--- src/rtl/i2c_eeprom_sched_if.sv ---
// Command/response channel between the EEPROM transaction scheduler and the
// byte-level I2C master engine. One command is outstanding at a time.
interface i2c_eeprom_sched_if;
    logic       cmd_valid;
    logic       cmd_ready;
    logic [1:0] cmd_op;
    logic [7:0] cmd_wdata;
    logic       cmd_nack;
    logic       rsp_valid;
    logic [7:0] rsp_rdata;
    logic       rsp_nack;

    modport master (
        output cmd_valid, cmd_op, cmd_wdata, cmd_nack,
        input  cmd_ready, rsp_valid, rsp_rdata, rsp_nack
    );

    modport slave (
        input  cmd_valid, cmd_op, cmd_wdata, cmd_nack,
        output cmd_ready, rsp_valid, rsp_rdata, rsp_nack
    );
endinterface

--- src/rtl/i2c_eeprom_sched.sv ---
// Round-robin scheduler turning two clients' byte requests into 24Cxx random
// write/read command sequences for a shared I2C byte engine.
module i2c_eeprom_sched #(
    parameter logic [6:0]  DEV_ADDR    = 7'h50,
    parameter int unsigned WR_WAIT_CYC = 250000
) (
    input  logic               sys_clk,
    input  logic               rst,
    input  logic [1:0]         req,
    input  logic [1:0]         req_rd,
    input  logic [15:0]        req_addr,
    input  logic [15:0]        req_wdata,
    output logic [1:0]         grant,
    output logic [1:0]         done,
    output logic [7:0]         rdata,
    output logic               err,
    output logic               busy,
    i2c_eeprom_sched_if.master eng
);

    localparam logic [1:0] OP_START = 2'd0;
    localparam logic [1:0] OP_WRITE = 2'd1;
    localparam logic [1:0] OP_READ  = 2'd2;
    localparam logic [1:0] OP_STOP  = 2'd3;

    typedef enum logic [2:0] {
        S_IDLE     = 3'd0,
        S_ARB      = 3'd1,
        S_ISSUE    = 3'd2,
        S_WAIT_RSP = 3'd3,
        S_WR_WAIT  = 3'd4,
        S_DONE     = 3'd5
    } state_t;

    typedef struct packed {
        logic [1:0] op;
        logic [7:0] data;
        logic       nack;
    } cmd_t;

    // Step index -> command; anything past the last step is STOP.
    function automatic cmd_t cmd_decode(input logic rd, input logic [2:0] step,
                                        input logic [7:0] addr, input logic [7:0] wdata);
        cmd_t c;
        c.op   = OP_STOP;
        c.data = 8'h00;
        c.nack = 1'b0;
        if (rd) begin
            case (step)
                3'd0:    c.op = OP_START;
                3'd1:    begin c.op = OP_WRITE; c.data = {DEV_ADDR, 1'b0}; end
                3'd2:    begin c.op = OP_WRITE; c.data = addr; end
                3'd3:    c.op = OP_START;
                3'd4:    begin c.op = OP_WRITE; c.data = {DEV_ADDR, 1'b1}; end
                3'd5:    begin c.op = OP_READ;  c.nack = 1'b1; end
                default: c.op = OP_STOP;
            endcase
        end else begin
            case (step)
                3'd0:    c.op = OP_START;
                3'd1:    begin c.op = OP_WRITE; c.data = {DEV_ADDR, 1'b0}; end
                3'd2:    begin c.op = OP_WRITE; c.data = addr; end
                3'd3:    begin c.op = OP_WRITE; c.data = wdata; end
                default: c.op = OP_STOP;
            endcase
        end
        return c;
    endfunction

    state_t      state_r, state_s;
    logic [2:0]  step_r, step_s;
    logic        owner_r, owner_s;
    logic        rd_r, rd_s;
    logic [7:0]  addr_r, addr_s;
    logic [7:0]  wdata_r, wdata_s;
    logic        abort_r, abort_s;
    logic        ptr_r, ptr_s;
    logic [31:0] cnt_r, cnt_s;
    logic [7:0]  rcap_r, rcap_s;
    logic [1:0]  grant_r, grant_s;
    logic [1:0]  done_r, done_s;
    logic [7:0]  rdata_r, rdata_s;
    logic        err_r, err_s;
    logic        busy_r, busy_s;
    logic        cmd_valid_r, cmd_valid_s;
    cmd_t        cmd_r, cmd_s;
    logic        win_s;
    logic        hs_s;

    // On a tie the client that was not served last wins.
    assign win_s = (req == 2'b11) ? ~ptr_r : req[1];
    assign hs_s  = cmd_valid_r & eng.cmd_ready;

    // Next-state and next-output logic of the transaction FSM.
    always_comb begin
        state_s     = state_r;
        step_s      = step_r;
        owner_s     = owner_r;
        rd_s        = rd_r;
        addr_s      = addr_r;
        wdata_s     = wdata_r;
        abort_s     = abort_r;
        ptr_s       = ptr_r;
        cnt_s       = cnt_r;
        rcap_s      = rcap_r;
        grant_s     = grant_r;
        busy_s      = busy_r;
        done_s      = 2'b00;
        err_s       = 1'b0;
        rdata_s     = rdata_r;
        cmd_valid_s = cmd_valid_r;
        cmd_s       = cmd_r;
        case (state_r)
            S_IDLE: begin
                if (|req) begin
                    owner_s = win_s;
                    rd_s    = req_rd[win_s];
                    addr_s  = win_s ? req_addr[15:8]  : req_addr[7:0];
                    wdata_s = win_s ? req_wdata[15:8] : req_wdata[7:0];
                    grant_s = win_s ? 2'b10 : 2'b01;
                    busy_s  = 1'b1;
                    step_s  = 3'd0;
                    abort_s = 1'b0;
                    state_s = S_ARB;
                end else begin
                    state_s = S_IDLE;
                end
            end
            S_ARB: begin
                cmd_s       = cmd_decode(rd_r, step_r, addr_r, wdata_r);
                cmd_valid_s = 1'b1;
                state_s     = S_ISSUE;
            end
            S_ISSUE: begin
                if (hs_s) begin
                    cmd_valid_s = 1'b0;
                    state_s     = S_WAIT_RSP;
                end else begin
                    state_s = S_ISSUE;
                end
            end
            S_WAIT_RSP: begin
                if (eng.rsp_valid) begin
                    if (cmd_r.op == OP_STOP) begin
                        if (!abort_r && !rd_r) begin
                            cnt_s   = 32'd0;
                            state_s = S_WR_WAIT;
                        end else begin
                            done_s  = grant_r;
                            err_s   = abort_r;
                            rdata_s = abort_r ? rdata_r : rcap_r;
                            state_s = S_DONE;
                        end
                    end else begin
                        if (cmd_r.op == OP_READ) begin
                            rcap_s = eng.rsp_rdata;
                        end else begin
                            rcap_s = rcap_r;
                        end
                        // A NACK only aborts on bytes the master sent.
                        if (cmd_r.op == OP_WRITE && eng.rsp_nack) begin
                            abort_s = 1'b1;
                            step_s  = rd_r ? 3'd6 : 3'd4;
                        end else begin
                            step_s = step_r + 3'd1;
                        end
                        cmd_s       = cmd_decode(rd_r, step_s, addr_r, wdata_r);
                        cmd_valid_s = 1'b1;
                        state_s     = S_ISSUE;
                    end
                end else begin
                    state_s = S_WAIT_RSP;
                end
            end
            S_WR_WAIT: begin
                if (cnt_r == WR_WAIT_CYC - 32'd1) begin
                    done_s  = grant_r;
                    err_s   = abort_r;
                    state_s = S_DONE;
                end else begin
                    cnt_s = cnt_r + 32'd1;
                end
            end
            S_DONE: begin
                ptr_s   = owner_r;
                grant_s = 2'b00;
                busy_s  = 1'b0;
                abort_s = 1'b0;
                state_s = S_IDLE;
            end
            default: begin
                state_s     = S_IDLE;
                grant_s     = 2'b00;
                busy_s      = 1'b0;
                cmd_valid_s = 1'b0;
            end
        endcase
    end

    // State, context and registered outputs.
    always_ff @(posedge sys_clk) begin
        if (rst) begin
            state_r     <= S_IDLE;
            step_r      <= 3'd0;
            owner_r     <= 1'b0;
            rd_r        <= 1'b0;
            addr_r      <= 8'h00;
            wdata_r     <= 8'h00;
            abort_r     <= 1'b0;
            ptr_r       <= 1'b1;
            cnt_r       <= 32'd0;
            rcap_r      <= 8'h00;
            grant_r     <= 2'b00;
            done_r      <= 2'b00;
            rdata_r     <= 8'h00;
            err_r       <= 1'b0;
            busy_r      <= 1'b0;
            cmd_valid_r <= 1'b0;
            cmd_r       <= '0;
        end else begin
            state_r     <= state_s;
            step_r      <= step_s;
            owner_r     <= owner_s;
            rd_r        <= rd_s;
            addr_r      <= addr_s;
            wdata_r     <= wdata_s;
            abort_r     <= abort_s;
            ptr_r       <= ptr_s;
            cnt_r       <= cnt_s;
            rcap_r      <= rcap_s;
            grant_r     <= grant_s;
            done_r      <= done_s;
            rdata_r     <= rdata_s;
            err_r       <= err_s;
            busy_r      <= busy_s;
            cmd_valid_r <= cmd_valid_s;
            cmd_r       <= cmd_s;
        end
    end

    assign grant         = grant_r;
    assign done          = done_r;
    assign rdata         = rdata_r;
    assign err           = err_r;
    assign busy          = busy_r;
    assign eng.cmd_valid = cmd_valid_r;
    assign eng.cmd_op    = cmd_r.op;
    assign eng.cmd_wdata = cmd_r.data;
    assign eng.cmd_nack  = cmd_r.nack;

endmodule

--- src/flat_wrapper.sv ---
// flat-port wrapper written by rule: the top's interface ports become plain ports
module i2c_eeprom_sched_flat 
#(
    parameter logic [6:0]  DEV_ADDR    = 7'h50,
    parameter int unsigned WR_WAIT_CYC = 250000
)
  (sys_clk, rst, req, req_rd, req_addr, req_wdata, grant, done, rdata, err, busy, eng_cmd_valid, eng_cmd_op, eng_cmd_wdata, eng_cmd_nack, eng_cmd_ready, eng_rsp_valid, eng_rsp_rdata, eng_rsp_nack);
  i2c_eeprom_sched_if eng_i ();
  input  logic sys_clk;
  input  logic rst;
  input  logic [1:0] req;
  input  logic [1:0] req_rd;
  input  logic [15:0] req_addr;
  input  logic [15:0] req_wdata;
  output logic [1:0] grant;
  output logic [1:0] done;
  output logic [7:0] rdata;
  output logic err;
  output logic busy;
  output wire logic [$bits(eng_i.cmd_valid)-1:0] eng_cmd_valid;
  output wire logic [$bits(eng_i.cmd_op)-1:0] eng_cmd_op;
  output wire logic [$bits(eng_i.cmd_wdata)-1:0] eng_cmd_wdata;
  output wire logic [$bits(eng_i.cmd_nack)-1:0] eng_cmd_nack;
  input wire logic [$bits(eng_i.cmd_ready)-1:0] eng_cmd_ready;
  input wire logic [$bits(eng_i.rsp_valid)-1:0] eng_rsp_valid;
  input wire logic [$bits(eng_i.rsp_rdata)-1:0] eng_rsp_rdata;
  input wire logic [$bits(eng_i.rsp_nack)-1:0] eng_rsp_nack;
  assign eng_cmd_valid = eng_i.cmd_valid;
  assign eng_cmd_op = eng_i.cmd_op;
  assign eng_cmd_wdata = eng_i.cmd_wdata;
  assign eng_cmd_nack = eng_i.cmd_nack;
  assign eng_i.cmd_ready = eng_cmd_ready;
  assign eng_i.rsp_valid = eng_rsp_valid;
  assign eng_i.rsp_rdata = eng_rsp_rdata;
  assign eng_i.rsp_nack = eng_rsp_nack;
  i2c_eeprom_sched #(.DEV_ADDR(DEV_ADDR), .WR_WAIT_CYC(WR_WAIT_CYC)) u_core (.sys_clk(sys_clk), .rst(rst), .req(req), .req_rd(req_rd), .req_addr(req_addr), .req_wdata(req_wdata), .grant(grant), .done(done), .rdata(rdata), .err(err), .busy(busy), .eng(eng_i));
endmodule
--- config.mk ---
export PLATFORM = asap7
export DESIGN_NAME = i2c_eeprom_sched_flat
export DESIGN_NICKNAME = d
export VERILOG_FILES = /design/src/rtl/i2c_eeprom_sched_if.sv /design/src/rtl/i2c_eeprom_sched.sv /design/src/flat_wrapper.sv
export SDC_FILE = /design/constraint.sdc
export NUM_CORES = 1
export LEC_CHECK = 0
export BUFFER_PORTS_ARGS = -buffer_cell BUFx2_ASAP7_75t_R
export CORE_ASPECT_RATIO = 1.5
export CORE_MARGIN = 1
export CORE_UTILIZATION = 54
export CORNER = TC
export CTS_BUF_LIST = BUFx4_ASAP7_75t_R BUFx8_ASAP7_75t_R
export CTS_CLUSTER_SIZE = 16
export DETAILED_ROUTE_END_ITERATION = 8
export PLACE_DENSITY = 0.86
export SLEW_MARGIN = 5
export SYNTH_ARGS = -nofsm -noshare
export SYNTH_HDL_FRONTEND = slang
export SYNTH_SLANG_ARGS = --single-unit
--- constraint.sdc ---
# times in ps, capacitances in fF
create_clock -name sys_clk -period 340 [get_ports sys_clk]
set_clock_uncertainty 15 [all_clocks]
set_input_delay 17 -clock sys_clk [delete_from_list [all_inputs] [get_ports sys_clk]]
set_output_delay 17 -clock sys_clk [all_outputs]
set_load 1 [all_outputs]
Yosys cells after proc, flatten, opt, wreduce, memory -nomap -nowiden:

Cells that the tools add are included.

* flip-flop bits (word level): 92
* input bits: 49
* output and inout port bits: 26

* reduce and logical (&&, ||, !) cells: 29
* add/sub/neg operators: 2
* bitwise logic cells: 7
* mux-type cells: 67
* $lt $le $gt $ge: 1
* equality and inequality tests: 29

Operators with widths (count)
* $mux 32: 4
* $pmux 8 s3: 4
* $pmux 32 s2: 1
* $add 32x1->32 const B: 1
* $eq 32x18->1 const B: 1
* $mux 3: 10
* $mux 1: 22
* $mux 11: 2
* $pmux 11 s2: 1
* $mux 10: 2
* $eq 3x2->1 const B: 6
* $eq 3x3->1 const B: 6
* $mux 8: 2
* $pmux 2 s2: 4
* $pmux 3 s5: 1
* $reduce_and 5->1: 3
* $reduce_or 3->1: 5
* $mux 2: 7
* $ne 2x1->1 const B: 6
* $pmux 2 s3: 2
* $reduce_and 4->1: 3
* $eq 3x1->1 const B: 3
* $logic_not 3->1: 3
* $eq 2x2->1 const B: 3
* 18 further kinds: 33

Longest topological paths before layout:

Gate-level depths: netlist (run 1).

* depth after elaboration: 13
* mapped depth: 10
* mapped depth without buffers: 7

Worst setup path after synthesis (run 1):

Ideal clock, no wire load.

* kind: reg-to-reg
* start: register u_core.cnt_r[1]
* end: register u_core.cnt_r[22]
* period minus slack after synthesis: 353.7 ps
* setup slack: -13.7 ps
* data arrival time: 332.3 ps
* library setup time: 6.3 ps
* stages on the path, launching flop included: 9
* cells stage by stage: DFFHQNx1 OR5x2 OR2x6 OR3x1 OR2x2 OR3x1 BUFx6f OR2x2 AO32x1

* cells in the longest elaborated chain, start to end: 3
* elaborated cells on any way between the ends: 6
* those cells by class: add/sub: 1; eq/ne: 2; mux: 2; reduce/logical: 1

RTL lines
* start, declared: RTL line i2c_eeprom_sched.sv:78 `logic [31:0] cnt_r, cnt_s;`
* start signal, assigned: RTL line i2c_eeprom_sched.sv:229 `cnt_r <= cnt_s;`
* $add 32x1->32 or $eq 32x18->1 (tied branches): RTL line i2c_eeprom_sched.sv:181, i2c_eeprom_sched.sv:176
* $mux 32 or $ne 2x2->1 (tied branches)
* $pmux 32 s2 or $reduce_and 5->1 (tied branches)

Several ways; a longest one is shown, not always the timed one. The select of a mux whose other input is x is not followed.
A chain may end at the register's enable or synchronous reset.

Worst setup path in the final report (run 1):

* start: register u_core.cnt_r[4]
* end: register u_core.cnt_r[31]

The elaborated chain is that of the path after synthesis.

==> impl_metrics.prom, run 1 <==
# TYPE chip_impl_metric gauge
chip_impl_info{name="status",value="finished clean"} 1
chip_impl_metric{name="drt_iter0_markers",unit=""} 132
chip_impl_metric{name="multiInputGateArea",unit="um^2"} 36.4
chip_impl_info{name="yosysMostFrequentCell",value="DFFHQNx1"} 1
chip_impl_metric{name="wl",unit="um"} 1610
chip_impl_info{name="clock-root-buffer",value="BUFx4"} 1
chip_impl_metric{name="layout.area.seq",unit="um^2"} 26.8
chip_impl_metric{name="design_area",unit="um^2"} 89.2
chip_impl_metric{name="synthDominantCellAreaShare",unit=""} 0.389
chip_impl_metric{name="fmax",unit="GHz"} 2.96
chip_impl_metric{name="avgSynthCellArea",unit="um^2"} 0.126
chip_impl_metric{name="number_of_global_route_vias_before_repair",unit=""} 5716
chip_impl_metric{name="power.ir.vdd_worst",unit="V"} 0.00250
chip_impl_info{name="critical-path-slowest-cell",value="DFFHQNx1"} 1
chip_impl_metric{name="post_synth_instance_area",unit="um^2"} 68.9
chip_impl_metric{name="vias",unit=""} 5855
chip_impl_metric{name="fraction_of_layout_cells_with_a_size_suffix_above_1",unit=""} 0.503
chip_impl_info{name="worstHoldPathType",value="primary input to flip-flop"} 1
chip_impl_metric{name="clock_sink_count",unit=""} 92
chip_impl_info{name="grt_setup_unrepaired",value="true"} 1
chip_impl_info{name="clock_tree_from_tritoncts",value="done"} 1
chip_impl_metric{name="core.rowCount",unit=""} 50
chip_impl_info{name="synth.top_cells.by_count",value="DFFHQNx1 (92), INVx1 (81), AND2x2 (37), OR3x1 (36)"} 1
chip_impl_metric{name="areaGrowthSynthToFinish",unit="%"} 29.4
chip_impl_metric{name="floorplan.die_area",unit="um^2"} 178
chip_impl_metric{name="detail-route-antenna-nets",unit=""} 0
chip_impl_metric{name="power_density",unit="nW/um^2"} 7260
chip_impl_metric{name="finish.net_count",unit=""} 807
chip_impl_info{name="crit_path_start",value="u_core.cnt_r[4]$_SDFFE_PP0P_"} 1
chip_impl_metric{name="max_cap_violations",unit=""} 0
chip_impl_metric{name="grt_pass1_wl",unit="um"} 2580
chip_impl_metric{name="slew_headroom",unit=""} 0.726
chip_impl_metric{name="cts_htree_levels",unit=""} 3
chip_impl_info{name="postSynth.topFlopCell",value="DFFHQNx1"} 1
chip_impl_metric{name="wl_per_cell",unit="um"} 1.87
chip_impl_metric{name="die-width",unit="um"} 11.2
chip_impl_metric{name="gr-usage-all-layers",unit=""} 0.113
chip_impl_metric{name="gp_congestion",unit=""} 0.577
chip_impl_metric{name="critical_path_peak_fanout",unit=""} 5
chip_impl_metric{name="max-clock-path-buffers",unit=""} 2
chip_impl_metric{name="dpl-instance-area",unit="um^2"} 80.1
chip_impl_info{name="timing.setup.critical_path_class",value="flip-flop to flip-flop"} 1
chip_impl_metric{name="drt_pre_antenna_iters",unit=""} 4
chip_impl_metric{name="worst-path-buf-inv",unit=""} 2
chip_impl_metric{name="maximum_number_of_pins_on_one_net_before_global_route_repair",unit=""} 25
chip_impl_info{name="timing.critical_path.to_type",value="flip-flop"} 1
chip_impl_metric{name="timing.final.max_slew_violations",unit=""} 0
chip_impl_metric{name="worst-endpoint-required",unit="ps"} 383
chip_impl_metric{name="cellLeakagePower",unit="nW"} 90.4
chip_impl_metric{name="synth.ff_latch_count",unit=""} 92
chip_impl_info{name="synth_largest_area_cell",value="DFFHQNx1"} 1
chip_impl_metric{name="final.hold.worst_slack",unit="ps"} 2.34
chip_impl_metric{name="cts.reportedPaths.clkPinSlew",unit="ps"} 28
chip_impl_metric{name="portBuffers",unit=""} 74
chip_impl_metric{name="synthesis.yosys.warnings",unit=""} 1
chip_impl_metric{name="fillCellCount",unit=""} 565
chip_impl_metric{name="synth.net_count",unit=""} 596
chip_impl_info{name="worst_setup_path_start_kind",value="flip-flop"} 1
chip_impl_metric{name="synth_seq_area_share",unit=""} 0.389
chip_impl_metric{name="period_share",unit=""} 0.993
chip_impl_metric{name="setup_viol",unit=""} 0
chip_impl_metric{name="synthArstFlopShare",unit=""} 0
chip_impl_metric{name="global_route.overflow_total",unit=""} 0
chip_impl_info{name="timing.critical_path.max_delay_family",value="simple AND/OR/NAND/NOR gates"} 1
chip_impl_metric{name="route.detailed.drc",unit=""} 0
chip_impl_metric{name="die_height",unit="um"} 15.8
chip_impl_info{name="synthTopCellsByArea",value="DFFHQNx1 (39%), OA211x2 (5.2%), INVx1 (5.1%)"} 1
chip_impl_metric{name="post_synth_inst_count",unit=""} 547
chip_impl_metric{name="worst-slew-pin-transition",unit="ps"} 87.7
chip_impl_metric{name="start_util",unit=""} 0.556
chip_impl_metric{name="final_hold_violating_endpoints",unit=""} 0
chip_impl_metric{name="ios",unit=""} 75
chip_impl_metric{name="worst_ep_arrival_time",unit="ps"} 380
chip_impl_metric{name="numCtsBuffers",unit=""} 9
chip_impl_metric{name="post_drt_via_cell_ratio",unit=""} 6.78
chip_impl_info{name="crit-reg2reg-launch",value="u_core.cnt_r[4]$_SDFFE_PP0P_"} 1
chip_impl_metric{name="antenna_cells",unit=""} 0
chip_impl_metric{name="slowest_delay",unit="ps"} 59
chip_impl_metric{name="final_period_minus_worst_setup_slack",unit="ps"} 338
chip_impl_info{name="worst_path_cell_chain",value="BUFx3 -> AND4x2 -> AND5x1 -> NAND3x1 -> OR3x2 -> BUFx6f -> AND4x1 -> XNOR2x2 -> AND2x2"} 1
chip_impl_info{name="hold_path.startpoint",value="eng_cmd_ready"} 1
chip_impl_metric{name="clk_latency",unit="ps"} 66
chip_impl_metric{name="synth.lib_cells_used.distinct",unit=""} 36
chip_impl_metric{name="area_of_the_core",unit="um^2"} 124
chip_impl_metric{name="dpl.hpwl",unit="um"} 1110
-- stage by stage --
stage                     setup TNS, ps  power [mW]  utilization  setup slack (ps)  std cells
after global routing              -2.06       0.661        0.719             -2.03        863
after CTS                             0       0.642        0.717              1.27        861
final                                 0       0.647        0.719              2.48        863
after global placement            -19.7       0.448        0.646             -6.67        746
after floorplan                   -55.9       0.426            -             -13.6        547
after detailed placement          -32.1       0.450        0.646             -11.2        746
-- final timing paths --
kind / end / cells past startpoint / slack (ps)
min: u_core.eng.cmd_valid$_SDFFE_PP0P_ / 4 / 2
max reg2reg: u_core.cnt_r[31]$_SDFFE_PP0P_ / 9 / 2
min reg2reg: u_core.done[1]$_SDFF_PP0_ / 1 / 39
max: u_core.cnt_r[31]$_SDFFE_PP0P_ / 9 / 2
-- report_power, final --
part	total (mW)	leakage (nW)	internal [mW]	switching (mW)
clock network	0.180	1.82	0.0654	0.114
logic	0.124	68.3	0.0689	0.0552
registers	0.343	20.3	0.334	0.00885
total	0.647	90.4	0.469	0.178
-- sequential cells by signal, summed over array words and instances (netlist names) --
register              count
u_core.grant              2
u_core.rdata              8
u_core.rd_r               1
u_core.ptr_r              1
u_core.err                1
u_core.done               2
u_core.eng.cmd_nack       1
u_core.wdata_r            8
u_core.eng.cmd_op         2
u_core.step_r             3
u_core.abort_r            1
u_core.cnt_r             32
u_core.eng.cmd_wdata      8
u_core.eng.cmd_valid      1
u_core.state_r            3
u_core.rcap_r             8
u_core.addr_r             8
u_core.owner_r            1
u_core.busy               1
-- area by class of cell --
| type | count | area share |
|---|---|---|
| clock inverter | 6 | 0.00523 |
| inverter | 81 | 0.0397 |
| timing repair buffer | 231 | 0.201 |
| multi-input combinational | 343 | 0.408 |
| clock buffer | 10 | 0.0123 |
| tap | 100 | 0.0327 |
| sequential | 92 | 0.301 |
-- cell families (layout without fill, tap and decap cells) --
family / count (synthesis) / in the layout / synth area share
DFF: 92 / 92 / 0.389
AOI/OAI and AO/OA: 144 / 144 / 0.251
and+or+nand+nor: 190 / 190 / 0.253
buffers and inverters: 112 / 328 / 0.0855
xor gates and xnor gates: 9 / 9 / 0.0209
-- what timing repair did --
item | in CTS | in global routing
setup buffers | 1 | 1
pin swaps | 1 | 3
hold endpoints to repair | 38 | 1
hold buffers | 98 | 1
gates cloned | 0 | 0
setup endpoints to repair | 3 | 33
resized for setup | 0 | 4
-- routing by layer --
metal  routed length [um]  GRT usage  up-vias
M1                      -          -     2334
M2                    487      0.203     3089
M3                    920      0.267      356
M4                    140     0.0336       76
M5                     64     0.0390        0
M6                      0          0        0
M7                      0          0        -
-- tightest hold or removal path, cell delays in order --
cell and delay, ps:
BUFx2 15, AND3x1 24, NOR2x1 9, OA211x2 33
-- cells in the final DEF (no fill, tap or decap), types with 2 or more instances in the layout --
| cell | instances |
|---|---|
| BUFx3 | 54 |
| AO21x1 | 35 |
| XNOR2x2 | 6 |
| BUFx2 | 173 |
| NAND2x2 | 2 |
| AO222x2 | 17 |
| OR5x1 | 2 |
| AOI21x1 | 3 |
| AOI211x1 | 2 |
| AO32x1 | 2 |
| BUFx4 | 9 |
| OA22x2 | 10 |
| NAND2x1 | 33 |
| XOR2x2 | 3 |
| INVx3 | 3 |
| OR2x2 | 8 |
| OAI21x1 | 19 |
| BUFx6f | 4 |
| NOR2x1 | 17 |
| AND3x1 | 26 |
| AND4x1 | 11 |
| OR5x2 | 2 |
| DFFHQNx1 | 92 |
| NOR3x1 | 2 |
| OR3x1 | 35 |
| AO221x1 | 6 |
| OA21x2 | 15 |
| OR4x1 | 8 |
| AND2x2 | 37 |
| OA211x2 | 31 |
| INVx1 | 81 |
Power figures use the tool's default switching activity.
==> run 2, diff against run 1 <==
- SETUP_SLACK_MARGIN: not set -> 5.0
==> impl_metrics.prom, run 2 (synthesis gave the netlist of run 1 again) <==
# TYPE chip_impl_metric gauge
chip_impl_metric{name="worst_ep_arrival_time",unit="ps"} 381
chip_impl_metric{name="detail-route-antenna-nets",unit=""} 0
chip_impl_info{name="final_cell_mix",value="BUFx2 (172), DFFHQNx1 (92), INVx1 (81)"} 1
chip_impl_metric{name="gp_congestion",unit=""} 0.564
chip_impl_metric{name="areaGrowthSynthToFinish",unit="%"} 29.6
chip_impl_metric{name="number_of_global_route_vias_before_repair",unit=""} 5782
chip_impl_metric{name="drt_iter0_markers",unit=""} 166
chip_impl_metric{name="die_height",unit="um"} 15.8
chip_impl_metric{name="largest_register_ffs",unit=""} 32
chip_impl_metric{name="post_drt_via_cell_ratio",unit=""} 6.77
chip_impl_metric{name="floorplan.die_area",unit="um^2"} 178
chip_impl_metric{name="groute.layer.m3.usage",unit=""} 0.270
chip_impl_metric{name="dpl-instance-area",unit="um^2"} 80.1
chip_impl_metric{name="finish.net_count",unit=""} 809
chip_impl_info{name="clock-root-buffer",value="BUFx4"} 1
chip_impl_metric{name="globalRoutem4Util",unit=""} 0.0333
chip_impl_metric{name="route.detailed.drc",unit=""} 0
chip_impl_metric{name="dpl.hpwl",unit="um"} 1110
chip_impl_metric{name="final_hold_violating_endpoints",unit=""} 0
chip_impl_info{name="global_route.peak_usage_layer",value="M3"} 1
chip_impl_metric{name="max-clock-path-buffers",unit=""} 2
chip_impl_metric{name="max_cap_violations",unit=""} 0
chip_impl_metric{name="worst-slew-pin-transition",unit="ps"} 91.4
chip_impl_metric{name="die-width",unit="um"} 11.2
chip_impl_metric{name="vias",unit=""} 5853
chip_impl_metric{name="timing.final.max_slew_violations",unit=""} 0
chip_impl_metric{name="m3_routed_wl",unit="um"} 910
chip_impl_metric{name="area_of_the_core",unit="um^2"} 124
chip_impl_metric{name="setup_viol",unit=""} 0
chip_impl_info{name="grt_setup_unrepaired",value="true"} 1
chip_impl_metric{name="core.rowCount",unit=""} 50
chip_impl_metric{name="wl_m2",unit="um"} 479
chip_impl_metric{name="power_density",unit="nW/um^2"} 7140
chip_impl_metric{name="clk_latency",unit="ps"} 66
chip_impl_metric{name="period_share",unit=""} 0.979
chip_impl_metric{name="wl_per_cell",unit="um"} 1.86
chip_impl_info{name="clock_tree_from_tritoncts",value="done"} 1
chip_impl_metric{name="groute.layer.m2.usage",unit=""} 0.197
chip_impl_info{name="worst_setup_path_start_kind",value="flip-flop"} 1
chip_impl_info{name="timing.critical_path.to_type",value="flip-flop"} 1
chip_impl_metric{name="design_area",unit="um^2"} 89.3
chip_impl_metric{name="start_util",unit=""} 0.556
chip_impl_metric{name="slew_headroom",unit=""} 0.714
chip_impl_metric{name="critical_path_peak_fanout",unit=""} 7
chip_impl_info{name="worstHoldPathType",value="primary input to flip-flop"} 1
chip_impl_info{name="largest-register",value="u_core.cnt_r"} 1
chip_impl_metric{name="cts_htree_levels",unit=""} 3
chip_impl_info{name="final_common_cell",value="BUFx2"} 1
chip_impl_metric{name="clock_sink_count",unit=""} 92
chip_impl_metric{name="p_total",unit="mW"} 0.637
chip_impl_metric{name="worst-endpoint-required",unit="ps"} 388
chip_impl_metric{name="numCtsBuffers",unit=""} 9
chip_impl_metric{name="fmax",unit="GHz"} 3.00
chip_impl_metric{name="power.ir.vdd_worst",unit="V"} 0.00295
chip_impl_metric{name="wl",unit="um"} 1610
chip_impl_info{name="status",value="finished clean"} 1
chip_impl_metric{name="antenna_cells",unit=""} 0
chip_impl_metric{name="fraction_of_layout_cells_with_a_size_suffix_above_1",unit=""} 0.505
chip_impl_info{name="timing.setup.critical_path_class",value="flip-flop to flip-flop"} 1
chip_impl_metric{name="ios",unit=""} 75
chip_impl_metric{name="cts.reportedPaths.clkPinSlew",unit="ps"} 29
chip_impl_metric{name="gr-usage-all-layers",unit=""} 0.113
chip_impl_metric{name="portBuffers",unit=""} 74
chip_impl_metric{name="drt_pre_antenna_iters",unit=""} 5
chip_impl_metric{name="final_period_minus_worst_setup_slack",unit="ps"} 333
chip_impl_metric{name="global_route.overflow_total",unit=""} 0
chip_impl_metric{name="maximum_number_of_pins_on_one_net_before_global_route_repair",unit=""} 25
chip_impl_metric{name="cellLeakagePower",unit="nW"} 89.9
chip_impl_metric{name="wl_m4",unit="um"} 147
chip_impl_metric{name="grt_pass1_wl",unit="um"} 2580
==> run 2: cell types whose count changed in the layout (fill, tap and decap cells not counted), sizes merged <==
cell,previous run,this run
BUF,241,243
==> run 2: final timing paths <==
check                          startpoint                             to  slack, ps  cells past startpoint
max          u_core.cnt_r[2]$_SDFFE_PP0P_  u_core.cnt_r[22]$_SDFFE_PP0P_          7                      7
min                                   rst      u_core.ptr_r$_SDFFE_PP1P_          2                      4
max reg2reg  u_core.cnt_r[2]$_SDFFE_PP0P_  u_core.cnt_r[22]$_SDFFE_PP0P_          7                      7
min reg2reg  u_core.grant[1]$_SDFFE_PP0P_      u_core.done[1]$_SDFF_PP0_         39                      1
==> run 2: stage by stage <==
stage / std cells / setup WS [ps] / TNS (ps) / utilization / hold slack [ps]
2_1_floorplan: 547 / -13.5 / -53.9 / - / 21.4
3_3_place_gp: 746 / -1.56 / -1.56 / 0.646 / 38.0
3_5_place_dp: 746 / -7.93 / -12.0 / 0.646 / 37.9
4_1_cts: 861 / 6.31 / 0 / 0.717 / 0.687
5_1_grt: 865 / 3.32 / 0 / 0.720 / 0.209
6_report: 865 / 7.13 / 0 / 0.720 / 2.25
==> run 2: power breakdown <==
part	internal, mW	total [mW]	switching, mW
logic	0.0666	0.121	0.0539
clock network	0.0607	0.173	0.113
registers	0.335	0.343	0.00892
total	0.462	0.637	0.176
==> run 2: layer usage <==
metal	part of all wire	vias to the layer above
M1	-	2337
M2	0.30	3051
M3	0.57	403
M4	0.092	62
M5	0.042	0
M6	0	0
M7	0	-
==> run 2: timing repair <==
action / in CTS / in global routing
hold buffers: 97 / 1
pin swaps: 2 / 6
setup buffers: 2 / 3
gates cloned: 0 / 0
setup endpoints to repair: 7 / 10
gates resized for setup: 1 / 2
hold endpoints to repair: 38 / 1
==> run 2: layout make-up <==
| class | instances | area, um^2 |
|---|---|---|
| sequential | 92 | 26.8 |
| clock inverter | 6 | 0.481 |
| fill | 561 | 34.6 |
| multi-input combinational | 343 | 36.5 |
| clock buffer | 10 | 1.02 |
| timing repair buffer | 233 | 18.0 |
| tap | 100 | 2.92 |
| inverter | 81 | 3.54 |
==> run 2: critical path, stage by stage (launching register included) <==
cell and delay (ps):
DFFHQNx1 59, OR5x2 59, OR2x6 29, OR3x1 32, OR2x2 25, OR3x2 48, OR2x2 30, AO32x1 31
==> run 3, diff against run 2 <==
- CORE_UTILIZATION: 54 -> 35
- PLACE_DENSITY: 0.86 -> 0.63
==> impl_metrics.prom, run 3 (synthesis gave the netlist of run 1 again) <==
# TYPE chip_impl_metric gauge
chip_impl_info{name="status",value="finished clean"} 1
chip_impl_info{name="largest-register",value="u_core.cnt_r"} 1
chip_impl_metric{name="die_height",unit="um"} 19.2
chip_impl_metric{name="p_total",unit="mW"} 0.647
chip_impl_metric{name="design_area",unit="um^2"} 90.1
chip_impl_info{name="rr_endpoint",value="u_core.cnt_r[22]$_SDFFE_PP0P_"} 1
chip_impl_metric{name="start_util",unit=""} 0.356
chip_impl_metric{name="floorplan.die_area",unit="um^2"} 258
chip_impl_metric{name="die-width",unit="um"} 13.5
chip_impl_metric{name="gp_congestion",unit=""} 0.544
chip_impl_metric{name="wl_per_cell",unit="um"} 1.84
chip_impl_info{name="grt_setup_unrepaired",value="true"} 1
chip_impl_info{name="timing.setup.critical_path_class",value="flip-flop to flip-flop"} 1
chip_impl_info{name="final_cell_mix",value="BUFx2 (174), DFFHQNx1 (92), INVx1 (81)"} 1
chip_impl_metric{name="drt_iter0_markers",unit=""} 122
chip_impl_metric{name="m3_routed_wl",unit="um"} 948
chip_impl_metric{name="areaGrowthSynthToFinish",unit="%"} 30.8
chip_impl_metric{name="max-clock-path-buffers",unit=""} 2
chip_impl_metric{name="largest_register_ffs",unit=""} 32
chip_impl_metric{name="cts.reportedPaths.clkPinSlew",unit="ps"} 29
chip_impl_metric{name="wl_m2",unit="um"} 545
chip_impl_metric{name="fin_tns_setup",unit="ps"} 0
chip_impl_info{name="clock_tree_from_tritoncts",value="done"} 1
chip_impl_info{name="crit_path_start",value="u_core.cnt_r[1]$_SDFFE_PP0P_"} 1
chip_impl_info{name="hold_path.startpoint",value="rst"} 1
chip_impl_info{name="final_common_cell",value="BUFx2"} 1
chip_impl_metric{name="final_period_minus_worst_setup_slack",unit="ps"} 336
chip_impl_metric{name="cts_htree_levels",unit=""} 3
chip_impl_metric{name="finish.net_count",unit=""} 806
chip_impl_info{name="worstSetupEndpoint",value="u_core.cnt_r[22]$_SDFFE_PP0P_"} 1
chip_impl_metric{name="clk_latency",unit="ps"} 68
chip_impl_metric{name="post_layout_nonfiller_instances",unit=""} 888
chip_impl_metric{name="timing.final.max_slew_violations",unit=""} 0
chip_impl_metric{name="fraction_of_layout_cells_with_a_size_suffix_above_1",unit=""} 0.504
chip_impl_metric{name="wl",unit="um"} 1630
chip_impl_metric{name="reg2regPathDepth",unit=""} 7
chip_impl_metric{name="period_share",unit=""} 0.987
chip_impl_metric{name="worst_ep_arrival_time",unit="ps"} 386
chip_impl_metric{name="clock_network_fraction_of_design_power",unit=""} 0.284
chip_impl_metric{name="reg2reg_slack",unit="ps"} 4
chip_impl_metric{name="post_drt_via_cell_ratio",unit=""} 6.38
chip_impl_metric{name="max_cap_violations",unit=""} 0
chip_impl_metric{name="final_hold_violating_endpoints",unit=""} 0
chip_impl_metric{name="wl_m4",unit="um"} 83
chip_impl_metric{name="power_density",unit="nW/um^2"} 7180
chip_impl_metric{name="worst-slew-pin-transition",unit="ps"} 108
chip_impl_metric{name="cell_internal_pwr",unit="mW"} 0.471
chip_impl_metric{name="setup_viol",unit=""} 0
chip_impl_metric{name="placedCellCount",unit=""} 764
chip_impl_metric{name="ios",unit=""} 75
chip_impl_info{name="crit-reg2reg-launch",value="u_core.cnt_r[1]$_SDFFE_PP0P_"} 1
chip_impl_metric{name="detail-route-antenna-nets",unit=""} 0
chip_impl_metric{name="portBuffers",unit=""} 74
chip_impl_metric{name="route.detailed.drc",unit=""} 0
chip_impl_metric{name="switching_share",unit=""} 0.272
chip_impl_metric{name="vias",unit=""} 5661
chip_impl_metric{name="dpl.hpwl",unit="um"} 1190
chip_impl_metric{name="worst-endpoint-required",unit="ps"} 390
chip_impl_metric{name="fmax",unit="GHz"} 2.98
chip_impl_metric{name="cellLeakagePower",unit="nW"} 90.0
chip_impl_metric{name="register_share_of_total_power",unit=""} 0.530
chip_impl_metric{name="p_sw",unit="mW"} 0.176
chip_impl_metric{name="core.rowCount",unit=""} 63
chip_impl_metric{name="fillCellCount",unit=""} 950
chip_impl_metric{name="numCtsBuffers",unit=""} 9
chip_impl_info{name="timing.critical_path.to_type",value="flip-flop"} 1
chip_impl_info{name="worstHoldPathType",value="primary input to flip-flop"} 1
chip_impl_metric{name="critical_path_peak_fanout",unit=""} 8
chip_impl_metric{name="power.ir.vdd_worst",unit="V"} 0.00239
chip_impl_info{name="worst_setup_path_start_kind",value="flip-flop"} 1
chip_impl_metric{name="slew_headroom",unit=""} 0.663
chip_impl_metric{name="gr-usage-all-layers",unit=""} 0.0788
chip_impl_metric{name="global_route.overflow_total",unit=""} 0
chip_impl_metric{name="antenna_cells",unit=""} 0
chip_impl_info{name="clock-root-buffer",value="BUFx4"} 1
chip_impl_metric{name="number_of_global_route_vias_before_repair",unit=""} 5642
chip_impl_metric{name="area_of_the_core",unit="um^2"} 194
chip_impl_metric{name="drt_pre_antenna_iters",unit=""} 4
chip_impl_metric{name="maximum_number_of_pins_on_one_net_before_global_route_repair",unit=""} 47
chip_impl_metric{name="dpl-instance-area",unit="um^2"} 80.2
chip_impl_metric{name="combPwrFrac",unit=""} 0.186
chip_impl_metric{name="grt_pass1_wl",unit="um"} 2600
chip_impl_metric{name="clock_sink_count",unit=""} 92
run 3: cell types whose count changed in the layout (fill, tap and decap cells not counted), sizes merged:
cell	before	now
BUF	243	241
INV	87	86
run 3: critical path: stages, from the launching register on:
cell,delay [ps]
DFFHQNx1,58
OR5x2,65
OR2x6,30
OR3x1,31
OR2x2,24
OR3x2,48
OR2x2,30
AO32x1,31
run 3: worst min-delay path by stage:
stage	endpoint	slack (ps)	depth (start not counted)
2_1_floorplan	u_core.rcap_r[0]$_SDFFE_PP0P_	21	1
4_1_cts	u_core.step_r[1]$_SDFFE_PP0P_	0.7	5
3_3_place_gp	u_core.rcap_r[2]$_SDFFE_PP0P_	38	2
3_5_place_dp	u_core.rcap_r[0]$_SDFFE_PP0P_	38	2
6_report	u_core.eng.cmd_wdata[4]$_SDFFE_PP0P_	2	4
5_1_grt	u_core.eng.cmd_wdata[4]$_SDFFE_PP0P_	0.6	4
run 3: power groups by stage:
stage	combinational [mW]	clock, mW	sequential, mW
2_1_floorplan	0.0710	0	0.355
3_3_place_gp	0.0930	0	0.357
3_5_place_dp	0.0938	0	0.357
4_1_cts	0.118	0.186	0.343
5_1_grt	0.126	0.195	0.344
6_report	0.120	0.184	0.343
run 3: through the flow:
| step | hold slack, ps | setup WS [ps] | utilization |
|---|---|---|---|
| 4_1_cts | 0.693 | 2.33 | 0.460 |
| 3_5_place_dp | 38.2 | -9.79 | 0.414 |
| 6_report | 1.88 | 4.42 | 0.465 |
| 2_1_floorplan | 21.4 | -13.5 | - |
| 5_1_grt | 0.588 | 0.853 | 0.465 |
| 3_3_place_gp | 37.9 | -5.05 | 0.414 |
run 3: layer usage:
layer / part of all wire / global-route usage / vias up
M3: 0.58 / 0.192 / 218
M2: 0.33 / 0.137 / 3056
M6: 0 / 0 / 0
M5: 0.032 / 0.0240 / 0
M1: - / - / 2331
M7: 0 / 0 / -
M4: 0.051 / 0.0242 / 56
run 3: final cells by class:
type | instances | area, um^2 | area share
Multi-Input combinational cell | 343 | 36.7 | 0.407
Sequential cell | 92 | 26.8 | 0.298
Timing Repair Buffer | 230 | 17.8 | 0.197
Tap cell | 126 | 3.67 | 0.0408
Inverter | 81 | 3.54 | 0.0393
Clock buffer | 11 | 1.20 | 0.0133
Clock inverter | 5 | 0.437 | 0.00485
run 3: timing repair:
item / CTS / global route
endpoints found under the setup margin: 12 / 11
setup buffers: 2 / 6
hold buffers: 98 / 2
gates resized for setup: 3 / 3
hold endpoints to repair: 39 / 1
pin swaps: 2 / 5
